`src/rtl/regfile_wr_arbiter_pkg.sv`:
```
// Shared constants and types for the register-file write-port arbiter.
package regfile_arb_pkg;

    // Register 31 is hardwired to zero; writes to it are discarded.
    localparam logic [4:0] REG_ZERO = 5'd31;
    localparam int         NUM_REGS = 32;

    // Which requester owns the write port in the current cycle.
    typedef enum logic [1:0] {
        GNT_NONE,
        GNT_WB,
        GNT_MC
    } grant_t;

endpackage : regfile_arb_pkg

```
`src/rtl/regfile_wr_arbiter_if.sv`:
```
// Write-request channels of the two requesters (WB and MC) that share the
// register-file write port. Each channel is a valid/ready handshake.
interface regfile_wr_arbiter_if #(
    parameter int DATA_W = 64
);

    logic              wb_valid;
    logic              wb_ready;
    logic [4:0]        wb_reg;
    logic [DATA_W-1:0] wb_data;

    logic              mc_valid;
    logic              mc_ready;
    logic [4:0]        mc_reg;
    logic [DATA_W-1:0] mc_data;

    // The requesters present writes and receive ready.
    modport master (
        output wb_valid, wb_reg, wb_data,
        output mc_valid, mc_reg, mc_data,
        input  wb_ready, mc_ready
    );

    // The arbiter accepts writes and returns ready.
    modport slave (
        input  wb_valid, wb_reg, wb_data,
        input  mc_valid, mc_reg, mc_data,
        output wb_ready, mc_ready
    );

endinterface : regfile_wr_arbiter_if

```
`src/rtl/regfile_wr_arbiter_scoreboard.sv`:
```
// Busy scoreboard: one bit per architectural register, set when a
// multi-cycle op that targets it issues, cleared when its result is written.
module reg_scoreboard
    import regfile_arb_pkg::*;
(
    input  logic                clk,
    input  logic                reset,
    input  logic                set_en,
    input  logic [4:0]          set_reg,
    input  logic                clr_en,
    input  logic [4:0]          clr_reg,
    output logic [NUM_REGS-1:0] busy
);

    // Per-register set/clear; a set on the same register as a clear wins
    // because the newly issued op now owns that destination.
    always_ff @(posedge clk or negedge reset) begin
        if (!reset) begin
            busy <= '0;
        end else begin
            for (int r = 0; r < NUM_REGS; r++) begin
                // NOTE: non-blocking assignment for every flop; blocking here would let later logic in the same edge see the new value.
                if (set_en && set_reg == 5'(r)) begin
                    busy[r] <= 1'b1;
                end else if (clr_en && clr_reg == 5'(r)) begin
                    busy[r] <= 1'b0;
                end
            end
        end
    end

endmodule : reg_scoreboard

```
`src/rtl/regfile_wr_arbiter.sv`:
```
// Arbitrates the single register-file write port between the writeback
// stage (WB) and the multi-cycle unit (MC), registers the winning write,
// and tracks destinations owned by in-flight MC ops for the decode stall.
module regfile_wr_arbiter
    import regfile_arb_pkg::*;
#(
    parameter int DATA_W       = 64,
    parameter int STARVE_LIMIT = 4
) (
    input  logic                clk,
    input  logic                reset,
    regfile_wr_arbiter_if.slave req,
    input  logic                mc_issue_valid,
    input  logic [4:0]          mc_issue_reg,
    input  logic [4:0]          rs1,
    input  logic [4:0]          rs2,
    output logic                src_stall,
    output logic [NUM_REGS-1:0] busy,
    output logic                RegWrite,
    output logic [4:0]          WriteRegister,
    output logic [DATA_W-1:0]   WriteData,
    output logic                starve_force
);

    localparam int CNT_W = $clog2(STARVE_LIMIT + 1);

    logic [CNT_W-1:0]  cnt;
    grant_t            gnt;
    logic [4:0]        sel_reg;
    logic [DATA_W-1:0] sel_data;

    assign starve_force = (cnt == CNT_W'(STARVE_LIMIT)) && req.mc_valid;

    // Priority select: starving MC first, then WB, then MC.
    always_comb begin
        // NOTE: default assignment first so every path drives gnt and no latch is inferred.
        gnt = GNT_NONE;
        if (starve_force) begin
            gnt = GNT_MC;
        end else if (req.wb_valid) begin
            gnt = GNT_WB;
        end else if (req.mc_valid) begin
            gnt = GNT_MC;
        end
    end

    assign req.wb_ready = (gnt == GNT_WB);
    assign req.mc_ready = (gnt == GNT_MC);

    // Route the winner's destination and data toward the output register.
    always_comb begin
        sel_reg  = req.wb_reg;
        sel_data = req.wb_data;
        if (gnt == GNT_MC) begin
            sel_reg  = req.mc_reg;
            sel_data = req.mc_data;
        end
    end

    // Count consecutive MC losses, saturating at the force threshold.
    always_ff @(posedge clk or negedge reset) begin
        if (!reset) begin
            cnt <= '0;
        end else if (req.mc_valid && !req.mc_ready) begin
            if (cnt != CNT_W'(STARVE_LIMIT)) begin
                cnt <= cnt + CNT_W'(1);
            end
        end else begin
            cnt <= '0;
        end
    end

    // Register the granted write; register 31 is accepted but never written.
    always_ff @(posedge clk or negedge reset) begin
        if (!reset) begin
            RegWrite      <= 1'b0;
            WriteRegister <= '0;
            WriteData     <= '0;
        end else if (gnt != GNT_NONE) begin
            RegWrite      <= (sel_reg != REG_ZERO);
            WriteRegister <= sel_reg;
            WriteData     <= sel_data;
        end else begin
            RegWrite      <= 1'b0;
        end
    end

    reg_scoreboard u_scoreboard (
        .clk     (clk),
        .reset   (reset),
        .set_en  (mc_issue_valid && (mc_issue_reg != REG_ZERO)),
        .set_reg (mc_issue_reg),
        .clr_en  (req.mc_ready),
        .clr_reg (req.mc_reg),
        .busy    (busy)
    );

    // Decode stalls on the current busy vector, not on a same-cycle clear.
    assign src_stall = busy[rs1] | busy[rs2];

endmodule : regfile_wr_arbiter

```
`src/flat_wrapper.sv`:
```
// flat-port wrapper written by rule: the top's interface ports become plain ports
module regfile_wr_arbiter_flat import regfile_arb_pkg::*;
#(
    parameter int DATA_W       = 64,
    parameter int STARVE_LIMIT = 4
)
  (clk, reset, mc_issue_valid, mc_issue_reg, rs1, rs2, src_stall, busy, RegWrite, WriteRegister, WriteData, starve_force, req_wb_valid, req_wb_reg, req_wb_data, req_mc_valid, req_mc_reg, req_mc_data, req_wb_ready, req_mc_ready);
  regfile_wr_arbiter_if #(.DATA_W(DATA_W)) req_i ();
  input  logic clk;
  input  logic reset;
  input  logic mc_issue_valid;
  input  logic [4:0] mc_issue_reg;
  input  logic [4:0] rs1;
  input  logic [4:0] rs2;
  output logic src_stall;
  output logic [NUM_REGS-1:0] busy;
  output logic RegWrite;
  output logic [4:0] WriteRegister;
  output logic [DATA_W-1:0] WriteData;
  output logic starve_force;
  input wire logic [$bits(req_i.wb_valid)-1:0] req_wb_valid;
  input wire logic [$bits(req_i.wb_reg)-1:0] req_wb_reg;
  input wire logic [$bits(req_i.wb_data)-1:0] req_wb_data;
  input wire logic [$bits(req_i.mc_valid)-1:0] req_mc_valid;
  input wire logic [$bits(req_i.mc_reg)-1:0] req_mc_reg;
  input wire logic [$bits(req_i.mc_data)-1:0] req_mc_data;
  output wire logic [$bits(req_i.wb_ready)-1:0] req_wb_ready;
  output wire logic [$bits(req_i.mc_ready)-1:0] req_mc_ready;
  assign req_i.wb_valid = req_wb_valid;
  assign req_i.wb_reg = req_wb_reg;
  assign req_i.wb_data = req_wb_data;
  assign req_i.mc_valid = req_mc_valid;
  assign req_i.mc_reg = req_mc_reg;
  assign req_i.mc_data = req_mc_data;
  assign req_wb_ready = req_i.wb_ready;
  assign req_mc_ready = req_i.mc_ready;
  regfile_wr_arbiter #(.DATA_W(DATA_W), .STARVE_LIMIT(STARVE_LIMIT)) u_core (.clk(clk), .reset(reset), .req(req_i), .mc_issue_valid(mc_issue_valid), .mc_issue_reg(mc_issue_reg), .rs1(rs1), .rs2(rs2), .src_stall(src_stall), .busy(busy), .RegWrite(RegWrite), .WriteRegister(WriteRegister), .WriteData(WriteData), .starve_force(starve_force));
endmodule
```
`config.mk`:
```
export PLATFORM = asap7
export DESIGN_NAME = regfile_wr_arbiter_flat
export DESIGN_NICKNAME = d
export VERILOG_FILES = /design/src/rtl/regfile_wr_arbiter_pkg.sv /design/src/rtl/regfile_wr_arbiter_if.sv /design/src/rtl/regfile_wr_arbiter_scoreboard.sv /design/src/rtl/regfile_wr_arbiter.sv /design/src/flat_wrapper.sv
export SDC_FILE = /design/constraint.sdc
export NUM_CORES = 1
export LEC_CHECK = 0
export BUFFER_PORTS_ARGS = -buffer_cell BUFx4_ASAP7_75t_R
export CAP_MARGIN = 5
export CORE_MARGIN = 1
export CORE_UTILIZATION = 25
export CORNER = TC
export DETAILED_ROUTE_END_ITERATION = 8
export PLACE_DENSITY = 0.52
export SYNTH_ARGS = -nofsm -noshare
export SYNTH_HDL_FRONTEND = slang
export SYNTH_SLANG_ARGS = --single-unit
```
`constraint.sdc`:
```
# times in ps, capacitances in fF
create_clock -name clk -period 550 [get_ports clk]
set_input_delay 55 -clock clk [delete_from_list [all_inputs] [get_ports clk]]
set_output_delay 55 -clock clk [all_outputs]
set_load 10 [all_outputs]
```
`asap7_excerpts/config.mk`:
```
# Some lines of asap7/config.mk
# The design's config.mk overrides what is set with ?=.
export DONT_USE_CELLS          = *x1p*_ASAP7* *xp*_ASAP7*
export DONT_USE_CELLS          += SDF* ICG*
export MIN_ROUTING_LAYER       ?= M2
export MIN_CLK_ROUTING_LAYER   ?= M4
export MAX_ROUTING_LAYER       ?= M7
```
`asap7_excerpts/tech.lef`:
```
# Some lines of asap7/lef/asap7_tech_1x_201209.lef
LAYER M2
  TYPE ROUTING ;
  DIRECTION HORIZONTAL ;
  WIDTH 0.018 ;
  PITCH 0.045 0.036 ;
END M2
LAYER M3
  TYPE ROUTING ;
  DIRECTION VERTICAL ;
  PITCH 0.036 ;
  WIDTH 0.018 ;
END M3
LAYER M4
  TYPE ROUTING ;
  DIRECTION HORIZONTAL ;
  PITCH 0.048 ;
  WIDTH 0.024 ;
END M4
LAYER M5
  TYPE ROUTING ;
  DIRECTION VERTICAL ;
  PITCH 0.048 ;
  WIDTH 0.024 ;
END M5
LAYER M6
  TYPE ROUTING ;
  DIRECTION HORIZONTAL ;
  PITCH 0.064 ;
  WIDTH 0.032 ;
END M6
LAYER M7
  TYPE ROUTING ;
  DIRECTION VERTICAL ;
  PITCH 0.064 ;
  WIDTH 0.032 ;
  TYPE ROUTING ;
  DIRECTION VERTICAL ;
END M7
# Some lines of asap7/lef/asap7sc7p5t_28_R_1x_220121a.lef
SITE asap7sc7p5t
  CLASS CORE ;
  SIZE 0.054 BY 0.270 ;
END asap7sc7p5t
```
`asap7_excerpts/setRC.tcl`:
```
# Some lines of asap7/setRC.tcl
# kohm/um and fF/um, for estimates until the routed wires are extracted.
set_layer_rc -layer M2 -resistance 4.62311E-02 -capacitance 1.84542E-01
set_layer_rc -layer M3 -resistance 3.63251E-02 -capacitance 1.53955E-01
set_layer_rc -layer M4 -resistance 2.03083E-02 -capacitance 1.89434E-01
set_layer_rc -layer M5 -resistance 1.93005E-02 -capacitance 1.71593E-01
set_layer_rc -layer M6 -resistance 1.18619E-02 -capacitance 1.76146E-01
set_layer_rc -layer M7 -resistance 1.25311E-02 -capacitance 1.47030E-01
set_wire_rc -signal -resistance 3.23151E-02 -capacitance 1.73323E-01
set_wire_rc -clock -resistance 5.13971E-02 -capacitance 1.44549E-01
```
`asap7_excerpts/cells.lib`:
```
/* Excerpt of the cell library that the flow read, with its values unchanged. Cells: for some kinds
   of gate, the type with the most total area after synthesis of the first run. Some cells of the
   worst setup path after layout of the first run are included. Delay tables are given for some arcs
   of that path. The other tables are samples, cut to their first index points. Units and nominal
   conditions, the same in each file, are given once. Everything else is left out. */
/* asap7/lib/NLDM/asap7sc7p5t_AO_RVT_TT_nldm_211120.lib.gz */
library (asap7sc7p5t_AO_RVT_TT_nldm_211120) {
  delay_model : table_lookup;
  capacitive_load_unit (1,ff);
  leakage_power_unit : "1pW";
  time_unit : "1ps";
  voltage_unit : "1V";
  nom_temperature : 25;
  nom_voltage : 0.7;
  operating_conditions (PVT_0P7V_25C) {
    process : 1;
    temperature : 25;
    voltage : 0.7;
  }
  power_lut_template (power_template_7x7_x1) {
    variable_1 : input_transition_time;
    variable_2 : total_output_net_capacitance;
  }
  cell (AO221x1_ASAP7_75t_R) {
    area : 0.1458;
    leakage_power () {
      value : 116.07;
    }
    pin (Y) {
      direction : output;
      function : "(A1 * A2) + (B1 * B2) + (C)";
      internal_power () {
        related_pin : "C";
        when : "(!A1 * !A2 * !B1 * !B2)";
        rise_power (power_template_7x7_x1) {
          index_1 ("5, 10, 20");
          index_2 ("0.72, 1.44, 2.88");
          values ( \
            "0.0990244, 0.103006, 0.106744", \
            "0.0966452, 0.100456, 0.104457", \
            "0.0920174, 0.094723, 0.0977786" \
          );
        }
      }
    }
    pin (A1) {
      direction : input;
      capacitance : 0.47191;
    }
    pin (A2) {
      direction : input;
      capacitance : 0.437606;
    }
    pin (B1) {
      direction : input;
      capacitance : 0.517836;
    }
    pin (B2) {
      direction : input;
      capacitance : 0.484954;
    }
    pin (C) {
      direction : input;
      capacitance : 0.481658;
    }
  }
}
/* asap7/lib/NLDM/asap7sc7p5t_INVBUF_RVT_TT_nldm_220122.lib.gz */
library (asap7sc7p5t_INVBUF_RVT_TT_nldm_211120) {
  cell (INVx1_ASAP7_75t_R) {
    area : 0.04374;
    leakage_power () {
      value : 51.1588;
    }
    pin (Y) {
      direction : output;
      function : "!A";
    }
    pin (A) {
      direction : input;
      capacitance : 0.619928;
    }
  }
}
/* asap7/lib/NLDM/asap7sc7p5t_SEQ_RVT_TT_nldm_220123.lib */
library (asap7sc7p5t_SEQ_RVT_TT_nldm_220123) {
  lu_table_template (delay_template_7x7) {
    variable_1 : input_net_transition;
    variable_2 : total_output_net_capacitance;
  }
  power_lut_template (passive_power_template_7x1) {
    variable_1 : input_transition_time;
  }
  cell (DFFASRHQNx1_ASAP7_75t_R) {
    area : 0.37908;
    leakage_power () {
      value : 288.555;
    }
    pin (QN) {
      direction : output;
      function : "IQN";
      timing () {
        related_pin : "CLK";
        timing_sense : non_unate;
        timing_type : rising_edge;
        cell_fall (delay_template_7x7) {
          index_1 ("5, 10, 20, 40, 80, 160, 320");
          index_2 ("0.72, 1.44, 2.88, 5.76, 11.52, 23.04, 46.08");
          values ( \
            "52.3163, 58.133, 67.2161, 80.6453, 102.26, 141.037, 216.121", \
            "54.0278, 59.8579, 68.9454, 82.3745, 103.994, 142.767, 217.848", \
            "57.3852, 63.2169, 72.3062, 85.7377, 107.359, 146.133, 221.215", \
            "63.0432, 68.8819, 77.9739, 91.4094, 113.046, 151.79, 226.828", \
            "71.2421, 77.1001, 86.1947, 99.6339, 121.274, 160.028, 235.072", \
            "82.509, 88.3227, 97.4044, 110.844, 132.466, 171.227, 246.26", \
            "97.6352, 103.419, 112.47, 125.896, 147.549, 186.348, 261.403" \
          );
        }
      }
    }
    pin (CLK) {
      direction : input;
      capacitance : 0.462899;
      internal_power () {
        when : "(!D * !RESETN * !SETN * !QN)";
        rise_power (passive_power_template_7x1) {
          index_1 ("5, 10, 20");
          values ( \
            "0.267014, 0.264108, 0.259228" \
          );
        }
      }
    }
    pin (D) {
      direction : input;
      capacitance : 0.561679;
    }
    pin (RESETN) {
      direction : input;
      capacitance : 0.73979;
    }
    pin (SETN) {
      direction : input;
      capacitance : 1.07945;
    }
    ff (IQN,IQNN) {
      clear : "!SETN";
      clocked_on : "CLK";
      next_state : "!D";
      preset : "!RESETN";
    }
  }
}
/* asap7/lib/NLDM/asap7sc7p5t_SIMPLE_RVT_TT_nldm_211120.lib.gz */
library (asap7sc7p5t_SIMPLE_RVT_TT_nldm_211120) {
  lu_table_template (delay_template_7x7_x1) {
    variable_1 : input_net_transition;
    variable_2 : total_output_net_capacitance;
  }
  cell (AND3x1_ASAP7_75t_R) {
    area : 0.08748;
    pin (Y) {
      direction : output;
      function : "(A * B * C)";
      timing () {
        related_pin : "C";
        timing_sense : positive_unate;
        timing_type : combinational;
        cell_fall (delay_template_7x7_x1) {
          index_1 ("5, 10, 20, 40, 80, 160, 320");
          index_2 ("0.72, 1.44, 2.88, 5.76, 11.52, 23.04, 46.08");
          values ( \
            "15.2217, 17.9227, 22.8361, 32.3047, 51.0386, 88.4037, 163.031", \
            "17.0598, 19.7513, 24.6789, 34.1354, 52.8242, 90.1979, 164.866", \
            "20.4921, 23.1757, 28.1149, 37.596, 56.3429, 93.7186, 168.351", \
            "25.9776, 28.7748, 33.8401, 43.3522, 62.1222, 99.5001, 174.129", \
            "33.5416, 36.483, 41.5734, 51.1135, 69.9449, 107.366, 182.001", \
            "43.6568, 46.8735, 52.1871, 61.8455, 80.6515, 118.115, 192.813", \
            "57.1916, 60.8755, 66.6782, 76.5294, 95.3139, 132.64, 207.373" \
          );
        }
      }
    }
    pin (A) {
      direction : input;
      capacitance : 0.589755;
    }
    pin (B) {
      direction : input;
      capacitance : 0.553015;
    }
    pin (C) {
      direction : input;
      capacitance : 0.55229;
    }
  }
  cell (NOR2x1_ASAP7_75t_R) {
    area : 0.08748;
    leakage_power () {
      value : 82.0628;
    }
    pin (Y) {
      direction : output;
      function : "(!A * !B)";
    }
    pin (A) {
      direction : input;
      capacitance : 1.00136;
    }
    pin (B) {
      direction : input;
      capacitance : 1.01718;
    }
  }
}
```
======== Use of the excerpt's cells after synthesis of the first run ========
instances and area
  cell              number  area of all instances (um^2)
  DFFASRHQNx1       104     39.424
  AO221x1           65      9.477
  NOR2x1            74      6.474
  INVx1             121     5.293
  AND3x1            8       0.700
  other types (23)  235     22.949
  all cells         607     84.316

======== Cell delays on the worst setup path of the routed design of the first run ========
Loads are pin plus wire capacitance. Wire resistance can move a delay away from a plain table lookup.
launch
  path type ............................... register -> output
  clock arrival at the launching flip-flop .. 66.5 ps
arcs
  cell         timing arc  transitions   wire delay to the input (ps)  slew at the input (ps)  load capacitance (fF)  cell delay (ps)  arrival at the output (ps)
  DFFASRHQNx1  CLK -> QN   rise -> fall  0.0                           31.5                    4.26                   81.9             148.4
  AND3x1       C -> Y      fall -> fall  0.3                           49.1                    1.71                   31.4             180.0
  OAI21x1      A2 -> Y     fall -> rise  0.1                           16.0                    6.22                   34.5             214.6
  AND2x2       A -> Y      rise -> rise  0.3                           62.2                    37.25                  92.8             307.7
  BUFx4        A -> Y      rise -> rise  20.7                          194.5                   10.26                  72.4             400.8
at the end point
  arrival time ............................ 402.0 ps
  data required time ...................... 495.0 ps
  path slack .............................. 93.0 ps

==> flow_metrics.py, run 1 <==
metrics = {
    "power_and_ir_drop": {
        "power_report.internal_total_uw": 380.7,
        "power.share.sequential": 0.366,
        "ir_drop_v": 0.001152,
        "clock_power_share": 0.177,
        "logic_gate_share_of_total_power": 0.456,
        "p_sw_uw": 304.9,
        "leakagePower_nw": 83.06,
        "power.share.switching": 0.4447,
        "power_density_nw_per_um2": 5775,
    },
    "cts": {
        "clockBufferDepth": 2,
        "clock_buffer_count_from_cts": 9,
        "cts-resized-gates": 0,
        "hold_buffer_count_at_cts": 0,
        "clkSlewWorstSetupHoldPaths_ps": 40,
        "h_tree_lvls": 3,
        "cts_tree": "done",
        "clock_sinks": 104,
        "worstSkewPairLatency_ps": 67,
        "cts_post_setup_buffers_inserted": 0,
        "cts_root_buffer": "BUFx4",
    },
    "die": {
        "start_util": 0.2546,
        "top_level_ports": 264,
        "die_height_um": 20.36,
        "fp.dieW_um": 20.36,
        "core_area_sq_um": 331.2,
        "core.rowCount": 67,
        "design.die.area_sq_um": 414.7,
    },
    "drt": {
        "wl_m3_um": 1054,
        "num_vias": 7189,
        "detail-route-antenna-nets": 0,
        "m4RoutedLength_um": 425,
        "wl_per_cell_um": 2.357,
        "drt_first_pass_iters": 4,
        "initialDrtViolationCount": 255,
        "routed_wl_um": 2574,
        "detail_route.wirelength.m2_um": 918,
        "vias_per_cell": 6.583,
        "remaining_drc_errors": 0,
    },
    "synthesis": {
        "ys_warn_count": 1,
        "synth_ff_type": "DFFASRHQNx1",
        "syn_inst": 607,
        "post_synth_instance_area_sq_um": 84.32,
        "ys_ff_latch": 104,
        "sequential_area_share_after_synthesis": 0.4676,
        "netlist-cell-type-count": 28,
        "synthesis.area_per_instance_sq_um": 0.1389,
        "async_flop_share": 1.000,
    },
    "final_layout": {
        "area_growth_pct": 40.81,
        "antenna-diode-count": 0,
        "finalNonFillerCells": 1092,
        "final_layout_size_suffix_gt1_frac": 0.3528,
        "most_common_library_cell_in_the_layout_ignoring_fill_and_taps": "BUFx4",
        "finalNetCount": 1111,
        "fin_util": 0.3585,
        "commonest_cells_after_routing_fill_and_taps_aside": "BUFx4, INVx1, DFFASRHQNx1, TIEHIx1, NOR2x1",
    },
    "worst_setup_path": {
        "reg2reg_setup_slack_ps": 177,
        "worst_setup_path_type": "reg2out",
        "start_kind": "flop",
        "cp.arrival_ps": 402,
        "worstSetupEndpointType": "output pin",
        "critPathMaxFanout": 49,
        "timing.critical_path.required_ps": 495,
    },
    "placed_design": {
        "dp_cells": 1076,
        "dp.final_hpwl_um": 1983,
        "numPortBuffers": 262,
        "gp_routability_congestion": 0.5825,
    },
    "timing": {
        "maximum_clock_frequency_mhz": 2188,
        "worst_pin_slew_ps": 257.2,
        "max_slew_vio_count": 0,
        "timing.max_slew.rel_slack": 0.1964,
        "clock_skew_ps": 3.058,
        "final_hold_vios": 0,
        "finalSetupViolCount": 0,
        "min_period_over_period": 0.8310,
        "setup_total_negative_slack_ps": 0,
        "rsz0062_at_grt": "false",
        "final.min_clock_period_ps": 457.0,
    },
    "global_route": {
        "grt_max_degree": 82,
        "combined_global_route_utilization_of_all_metal_layers": 0.07429,
        "grt_pass1_vias": 6887,
        "grt_first_pass_wirelength_um": 3815,
        "total_overflow_reported_by_the_global_router": 0,
    },
    "min_path": {
        "worstHoldPathType": "in2async",
    },
    "run_status": {
        "outcome": "finished, final reports clean",
    },
    "job": {
        "max_cap_violations": 0,
    },
}
-- power groups by stage --
stage          logic, mW  clock network, mW  registers, mW
2_1_floorplan      0.215                  0          0.252
3_3_place_gp       0.314                  0          0.257
3_5_place_dp       0.315                  0          0.257
4_1_cts            0.315              0.124          0.252
5_1_grt            0.324              0.130          0.254
6_report           0.313              0.121          0.251
-- state kept, by name, summed over array words and instances, names as in the netlist --
signal,flops
u_core.u_scoreboard.busy,31
u_core.WriteRegister,5
u_core.cnt,3
u_core.WriteData,64
u_core.RegWrite,1
-- synthesized netlist by cell type, types with 3 or more instances --
| master | number | share of area |
|---|---|---|
| AND4x1 | 7 | 0.0085 |
| OA211x2 | 27 | 0.037 |
| NAND2x1 | 33 | 0.034 |
| AO21x1 | 47 | 0.049 |
| BUFx2 | 19 | 0.016 |
| NOR2x1 | 74 | 0.077 |
| AO221x1 | 65 | 0.11 |
| OR3x1 | 13 | 0.013 |
| OAI21x1 | 34 | 0.047 |
| DFFASRHQNx1 | 104 | 0.47 |
| OR2x2 | 5 | 0.0052 |
| AND3x1 | 8 | 0.0083 |
| AND2x2 | 17 | 0.018 |
| OR4x1 | 3 | 0.0036 |
| INVx1 | 121 | 0.063 |
| OA21x2 | 3 | 0.0036 |
| BUFx3 | 9 | 0.0093 |
| BUFx6f | 4 | 0.0069 |
-- kinds of logic after synthesis --
| family | Yosys count | share of synthesized area |
|---|---|---|
| other | 2 | 0.001038 |
| xor gates and xnor gates | 2 | 0.003804 |
| and+or+nand+nor | 164 | 0.1733 |
| DFF | 104 | 0.4676 |
| buffers and inverters | 156 | 0.09856 |
| AOI/OAI and AO/OA | 179 | 0.2557 |
-- per-layer routing --
layer	global-route usage	share of wire
M3	0.1258	0.41
M7	0	0
M5	0.03308	0.068
M6	0	0
M4	0.05822	0.17
M2	0.1541	0.36
-- metrics by stage --
| step | area [sq um] | setup WS, ps | hold slack [ps] | total power [mW] |
|---|---|---|---|---|
| 2_1_floorplan | 88.82 | 227.8 | 33.84 | 0.4661 |
| 3_3_place_gp | 116.9 | 179.0 | 68.09 | 0.5715 |
| 3_5_place_dp | 116.9 | 176.9 | 69.12 | 0.5721 |
| 4_1_cts | 118.7 | 96.01 | 5.986 | 0.6907 |
| 5_1_grt | 118.7 | 70.75 | 1.848 | 0.7081 |
| 6_report | 118.7 | 92.97 | 1.745 | 0.6856 |
-- path summary, 6_finish.rpt --
path                                               from                            to  depth (start not counted)
max                                       u_core.cnt[0]                  req_wb_ready                          4
min                                               reset          u_core.WriteData[55]                          1
max reg2reg                               u_core.cnt[0]          u_core.WriteData[17]                          5
min reg2reg                u_core.u_scoreboard.busy[26]  u_core.u_scoreboard.busy[26]                          2
max in group asynchronous                         reset          u_core.WriteData[26]                          2
min in group clk                        req_wb_data[58]          u_core.WriteData[58]                          2
-- area by class of cell --
class	count	area, sq um
clock buffers	9	0.9185
inverters	123	5.438
flip-flops and latches	104	39.42
multi-input cells	345	36.49
tie cells	105	4.593
fillers	1662	212.4
well taps	134	3.907
repair buffers	265	27.06
clock inverters	7	0.8894
-- worst max-delay path, cell delays in order (launching register included) --
cell and delay [ps]:
DFFASRHQNx1 82, AND3x1 31, OAI21x1 34, AND2x2 93
BUFx4 72
(Power assumes the default switching activity.)
==> inputs of run 2 (changes only) <==
--- a/config.mk
+++ b/config.mk
@@ -11,7 +11,7 @@
 export CORE_UTILIZATION = 25
 export CORNER = TC
 export DETAILED_ROUTE_END_ITERATION = 8
-export PLACE_DENSITY = 0.52
+export PLACE_DENSITY = 0.53
 export SYNTH_ARGS = -nofsm -noshare
 export SYNTH_HDL_FRONTEND = slang
 export SYNTH_SLANG_ARGS = --single-unit
==> constraint.sdc (replaced) <==
# times in ps, capacitances in fF
create_clock -name clk -period 420 [get_ports clk]
set_input_delay 42 -clock clk [delete_from_list [all_inputs] [get_ports clk]]
set_output_delay 42 -clock clk [all_outputs]
set_load 10 [all_outputs]
==> flow_metrics.py, run 2 (synthesis results as in run 1) <==
metrics = {
    "cts": {
        "clock_sinks": 104,
        "clkSlewWorstSetupHoldPaths_ps": 32,
        "worstSkewPairLatency_ps": 68,
        "h_tree_lvls": 3,
        "clock_buffer_count_from_cts": 9,
        "cts_root_buffer": "BUFx4",
        "cts_tree": "done",
        "clockBufferDepth": 2,
    },
    "worst_setup_path": {
        "worstSetupEndpointType": "output pin",
        "timing.critical_path.required_ps": 378,
        "reg2reg_depth": 6,
        "worst_setup_path_type": "reg2out",
        "critPathMaxFanout": 64,
        "reg2reg_setup_slack_ps": 85,
        "cp.arrival_ps": 355,
        "start_kind": "flop",
    },
    "power_and_ir_drop": {
        "leakagePower_nw": 92.58,
        "ir_drop_v": 0.001865,
        "power_density_nw_per_um2": 7203,
    },
    "final_layout": {
        "area_growth_pct": 52.34,
        "fin_util": 0.3879,
        "largest_register_ffs": 64,
        "finalNonFillerCells": 1226,
        "most_flops_register": "u_core.WriteData",
        "registers_with_the_highest_flip_flop_counts": "u_core.WriteData: 64 flops, u_core.u_scoreboard.busy: 31 flops, u_core.WriteRegister: 5 flops",
        "final_area_sq_um": 128.5,
        "final_layout_size_suffix_gt1_frac": 0.4322,
        "finalNetCount": 1245,
        "most_common_library_cell_in_the_layout_ignoring_fill_and_taps": "BUFx4",
        "commonest_cells_after_routing_fill_and_taps_aside": "BUFx4, BUFx2, INVx1, DFFASRHQNx1, TIEHIx1",
        "antenna-diode-count": 0,
    },
    "drt": {
        "detail-route-antenna-nets": 0,
        "drt_first_pass_iters": 4,
        "initialDrtViolationCount": 283,
        "wl_m3_um": 1106,
        "vias_per_cell": 6.320,
        "remaining_drc_errors": 0,
        "wl_per_cell_um": 2.150,
        "routed_wl_um": 2636,
        "num_vias": 7748,
        "detail_route.wirelength.m2_um": 999,
        "m4RoutedLength_um": 379,
    },
    "job": {
        "max_cap_violations": 0,
    },
    "timing": {
        "finalSetupViolCount": 0,
        "maximum_clock_frequency_mhz": 2518,
        "timing.final.ws_setup_ps": 22.84,
        "min_period_over_period": 0.9456,
        "final_hold_vios": 0,
        "setup_total_negative_slack_ps": 0,
        "final.min_clock_period_ps": 397.2,
        "clock_skew_ps": 4.882,
        "worst_pin_slew_ps": 199.1,
        "max_slew_vio_count": 0,
        "timing.max_slew.rel_slack": 0.3778,
        "rsz0062_at_grt": "false",
    },
    "die": {
        "start_util": 0.2546,
        "core_area_sq_um": 331.2,
        "core.rowCount": 67,
        "top_level_ports": 264,
        "die_height_um": 20.36,
        "fp.dieW_um": 20.36,
        "design.die.area_sq_um": 414.7,
    },
    "placed_design": {
        "numPortBuffers": 262,
        "dp_cells": 1078,
        "placement.cell_area_sq_um": 117.3,
        "gp_routability_congestion": 0.5892,
        "dp_worst_setup_slack_ps": 81.67,
        "dp.final_hpwl_um": 1982,
    },
    "run_status": {
        "outcome": "finished, final reports clean",
    },
    "global_route": {
        "grt_pass1_vias": 7272,
        "grt_first_pass_wirelength_um": 3927,
        "combined_global_route_utilization_of_all_metal_layers": 0.07599,
        "grt_max_degree": 76,
        "total_overflow_reported_by_the_global_router": 0,
    },
    "min_path": {
        "worstHoldPathType": "in2reg",
        "hold-path-cell-count": 3,
    },
}
## run 2: critical path, cell delays in order, from the launching register on
cell and delay [ps]:
DFFASRHQNx1 83, AND3x1 32, OAI21x1 37, INVx5 44
BUFx4 65
## run 2: routing by layer
layer	global-route usage	vias to the layer above	share of wire
M2	0.1669	4165	0.38
M1	-	2915	-
M3	0.1312	535	0.42
M7	0	-	0
M5	0.02982	2	0.057
M4	0.05017	131	0.14
M6	0	0	0
## run 2: report_power, final
part	switching [mW]	internal (mW)	leakage (nW)
Clock	0.102	0.0543	1.79
Sequential	0.0373	0.292	18.9
Combinational	0.260	0.180	71.9
Total	0.399	0.526	92.6
## run 2: timing repair
| action | CTS | global route |
|---|---|---|
| endpoints found under the hold margin | 67 | 22 |
| setup endpoints to repair | 0 | 1 |
| gates resized for setup | 0 | 1 |
| setup buffers | 0 | 0 |
| hold buffers | 111 | 21 |
## run 2: stage by stage
| stage | hold slack, ps | power, mW |
|---|---|---|
| 2_1_floorplan | 20.84 | 0.6104 |
| 5_1_grt | 9.217 | 0.9567 |
| 4_1_cts | 0.02266 | 0.9280 |
| 6_report | 14.46 | 0.9252 |
| 3_5_place_dp | 68.37 | 0.7502 |
| 3_3_place_gp | 68.33 | 0.7502 |
## run 2: worst paths after layout
| path | from | end |
|---|---|---|
| worst max-delay path | u_core.cnt[0] | req_mc_ready |
| worst min-delay path | mc_issue_reg[1] | u_core.u_scoreboard.busy[28] |
| worst max register to register | u_core.cnt[0] | u_core.WriteData[43] |
| worst min register to register | u_core.u_scoreboard.busy[18] | u_core.u_scoreboard.busy[18] |
| max in group asynchronous | reset | u_core.u_scoreboard.busy[17] |
| min in group asynchronous | reset | u_core.WriteData[35] |
## run 2: area by class of cell
type | count | area (sq um)
repair buffers | 399 | 37.03
multi-input cells | 345 | 36.49
well taps | 134 | 3.907
inverters | 123 | 5.453
tie cells | 105 | 4.593
clock buffers | 11 | 1.166
clock inverters | 5 | 0.3791
flip-flops and latches | 104 | 39.42
fillers | 1685 | 202.7
==> inputs of run 3 (changes only) <==
--- a/config.mk
+++ b/config.mk
@@ -5,11 +5,13 @@
 export SDC_FILE = /design/constraint.sdc
 export NUM_CORES = 1
 export LEC_CHECK = 0
+export ABC_AREA = 1
 export BUFFER_PORTS_ARGS = -buffer_cell BUFx4_ASAP7_75t_R
 export CAP_MARGIN = 5
 export CORE_MARGIN = 1
 export CORE_UTILIZATION = 25
 export CORNER = TC
+export CTS_CLUSTER_DIAMETER = 50
 export DETAILED_ROUTE_END_ITERATION = 8
 export PLACE_DENSITY = 0.53
 export SYNTH_ARGS = -nofsm -noshare
==> flow_metrics.py, run 3 <==
metrics = {
    "die": {
        "top_level_ports": 264,
        "die_height_um": 21.15,
        "start_util": 0.2539,
        "design.die.area_sq_um": 447.5,
        "fp.dieW_um": 21.15,
        "core_area_sq_um": 361.3,
        "core.rowCount": 70,
    },
    "drt": {
        "remaining_drc_errors": 0,
        "wl_m3_um": 1254,
        "m4RoutedLength_um": 439,
        "drt_first_pass_iters": 4,
        "initialDrtViolationCount": 273,
        "vias_per_cell": 6.506,
        "detail-route-antenna-nets": 0,
        "routed_wl_um": 2923,
        "wl_per_cell_um": 2.294,
        "detail_route.wirelength.m2_um": 1108,
        "num_vias": 8289,
    },
    "final_layout": {
        "antenna-diode-count": 0,
        "ff_latch_area_sq_um": 39.42,
        "registers_with_the_highest_flip_flop_counts": "u_core.WriteData: 64 flops, u_core.u_scoreboard.busy: 31 flops, u_core.WriteRegister: 5 flops",
        "most_flops_register": "u_core.WriteData",
        "largest_register_ffs": 64,
        "area_growth_pct": 45.68,
        "multiInputGateArea_sq_um": 42.89,
        "commonest_cells_after_routing_fill_and_taps_aside": "BUFx4, INVx1, DFFASRHQNx1, TIEHIx1, BUFx2",
        "finalNonFillerCells": 1274,
        "final_layout_size_suffix_gt1_frac": 0.4259,
        "most_common_library_cell_in_the_layout_ignoring_fill_and_taps": "BUFx4",
        "layout.filler_cells": 1811,
        "finalNetCount": 1287,
    },
    "synthesis": {
        "synthTopCellsByCount": "INVx1, DFFASRHQNx1, AND2x2",
        "syn_inst": 692,
        "post_synth_instance_area_sq_um": 91.72,
        "ys_ff_latch": 104,
        "synthesis.area_per_instance_sq_um": 0.1325,
        "synth.most_common_cell": "INVx1",
        "synthTopCellsByArea": "DFFASRHQNx1, AO221x1, AND2x2, INVx1, OAI21x1",
        "post-synth-top-area-fraction": 0.4298,
        "sequential_area_share_after_synthesis": 0.4298,
        "netlist-cell-type-count": 27,
        "ys_warn_count": 1,
        "async_flop_share": 1.000,
        "synth_ff_type": "DFFASRHQNx1",
        "synth_area_leader_cell": "DFFASRHQNx1",
    },
    "timing": {
        "timing.max_slew.rel_slack": 0.3328,
        "hold_ws_ps": 11.32,
        "final_hold_vios": 0,
        "worst_pin_slew_ps": 213.5,
        "clock_skew_ps": 6.452,
        "maximum_clock_frequency_mhz": 2741,
        "min_period_over_period": 0.8688,
        "setup_total_negative_slack_ps": 0,
        "final.min_clock_period_ps": 364.9,
        "rsz0062_at_grt": "false",
        "finalSetupViolCount": 0,
        "max_slew_vio_count": 0,
    },
    "worst_setup_path": {
        "start_kind": "flop",
        "reg2reg_setup_slack_ps": 101,
        "reg2reg_depth": 7,
        "crit-reg2reg-capture": "u_core.u_scoreboard.busy[1]",
        "worst_r2r_startpoint": "u_core.cnt[0]",
        "worstSetupEndpointType": "output pin",
        "cp.arrival_ps": 323,
        "worst_setup_path_type": "reg2out",
        "timing.critical_path.required_ps": 378,
        "critPathMaxFanout": 28,
    },
    "power_and_ir_drop": {
        "leakagePower_nw": 94.62,
        "power.share.switching": 0.4420,
        "ir_drop_v": 0.001774,
        "power_report.internal_total_uw": 538.2,
        "power_density_nw_per_um2": 7219,
        "power.share.sequential": 0.329,
        "clock_power_share": 0.183,
        "logic_gate_share_of_total_power": 0.488,
        "p_sw_uw": 426.3,
    },
    "job": {
        "max_cap_violations": 0,
    },
    "min_path": {
        "worstHoldPathType": "in2reg",
        "destination_of_the_worst_hold_path": "u_core.WriteData[9]",
        "hold-path-cell-count": 3,
        "worstHoldStart": "req_mc_data[9]",
    },
    "global_route": {
        "combined_global_route_utilization_of_all_metal_layers": 0.07851,
        "total_overflow_reported_by_the_global_router": 0,
        "grt_max_degree": 75,
        "grt_pass1_vias": 7851,
        "grt_first_pass_wirelength_um": 4430,
    },
    "cts": {
        "cts_tree": "done",
        "clkSlewWorstSetupHoldPaths_ps": 32,
        "h_tree_lvls": 3,
        "clockBufferDepth": 2,
        "cts_root_buffer": "BUFx4",
        "cts_post_setup_buffers_inserted": 0,
        "clock_sinks": 104,
        "worstSkewPairLatency_ps": 70,
        "clock_buffer_count_from_cts": 9,
    },
    "placed_design": {
        "dp.final_hpwl_um": 2250,
        "gp_routability_congestion": 0.5669,
        "dp_cells": 1157,
        "numPortBuffers": 262,
    },
    "run_status": {
        "outcome": "finished, final reports clean",
    },
}
## run 3: cell count changes after synthesis, moves of 13 or more
cell	previous run	this run
AND2x2	17	76
AND5x1	2	30
OA211x2	27	0
NOR2x1	74	49
BUFx2	19	42
AOI21x1	0	15
AND3x1	8	21
## run 3: power by group through the flow
stage	sequential, mW	combinational (mW)	clock (mW)
4_1_cts	0.318	0.474	0.180
5_1_grt	0.320	0.490	0.189
6_report	0.317	0.471	0.176
2_1_floorplan	0.318	0.309	0
3_3_place_gp	0.325	0.452	0
3_5_place_dp	0.325	0.452	0
## run 3: worst max path at each step
| stage | end | startpoint | slack [ps] | depth (start not counted) |
|---|---|---|---|---|
| after floorplan | src_stall | u_core.u_scoreboard.busy[16] | 105 | 8 |
| after global placement | src_stall | rs2[0] | 79 | 10 |
| after detailed placement | src_stall | rs2[0] | 78 | 10 |
| after CTS | req_mc_ready | u_core.cnt[0] | 55 | 5 |
| after global routing | req_mc_ready | u_core.cnt[0] | 38 | 5 |
| final | req_mc_ready | u_core.cnt[0] | 55 | 5 |
## run 3: layout make-up
| type | count | area share |
|---|---|---|
| Multi-Input combinational cell | 409 | 0.3210 |
| Sequential cell | 104 | 0.2950 |
| Timing Repair Buffer | 371 | 0.2609 |
| Inverter | 129 | 0.04244 |
| Tie cell | 105 | 0.03437 |
| Tap cell | 140 | 0.03055 |
| Clock buffer | 12 | 0.01102 |
| Clock inverter | 4 | 0.004692 |
## run 3: per-layer routing
metal,part of all wire,global-route usage
M5,0.041,0.02338
M3,0.43,0.1396
M7,0,0
M4,0.15,0.05077
M2,0.38,0.1750
M6,0,0
## run 3: logic make-up (layout without fill, tap and decap cells)
group | count (synthesis) | after routing | synth area share
buffers and inverters | 177 | 516 | 0.1016
DFF | 104 | 104 | 0.4298
and+or+nand+nor | 234 | 234 | 0.2354
other | 2 | 105 | 0.0009537
AOI/OAI and AO/OA | 175 | 175 | 0.2322
## run 3: critical path, cell delays in order (launching register included)
cell and delay, ps:
DFFASRHQNx1 80, NAND2x1 25, OAI21x1 19, NAND2x2 20, INVx2 40, BUFx4 59
## run 3: what timing repair did
item,CTS,global route
resized for setup,0,0
endpoints found under the setup margin,0,0
hold buffers,97,4
hold endpoints to repair,50,18
## run 3: through the flow
step / power [mW] / util / worst slack [ps] / instance area [sq um]
final: 0.9646 / 0.3699 / 55.12 / 133.6
after floorplan: 0.6274 / - / 104.9 / 96.23
after CTS: 0.9717 / 0.3690 / 54.53 / 133.3
after global placement: 0.7774 / 0.3437 / 78.87 / 124.2
after global routing: 0.9991 / 0.3699 / 38.47 / 133.6
after detailed placement: 0.7775 / 0.3437 / 77.76 / 124.2
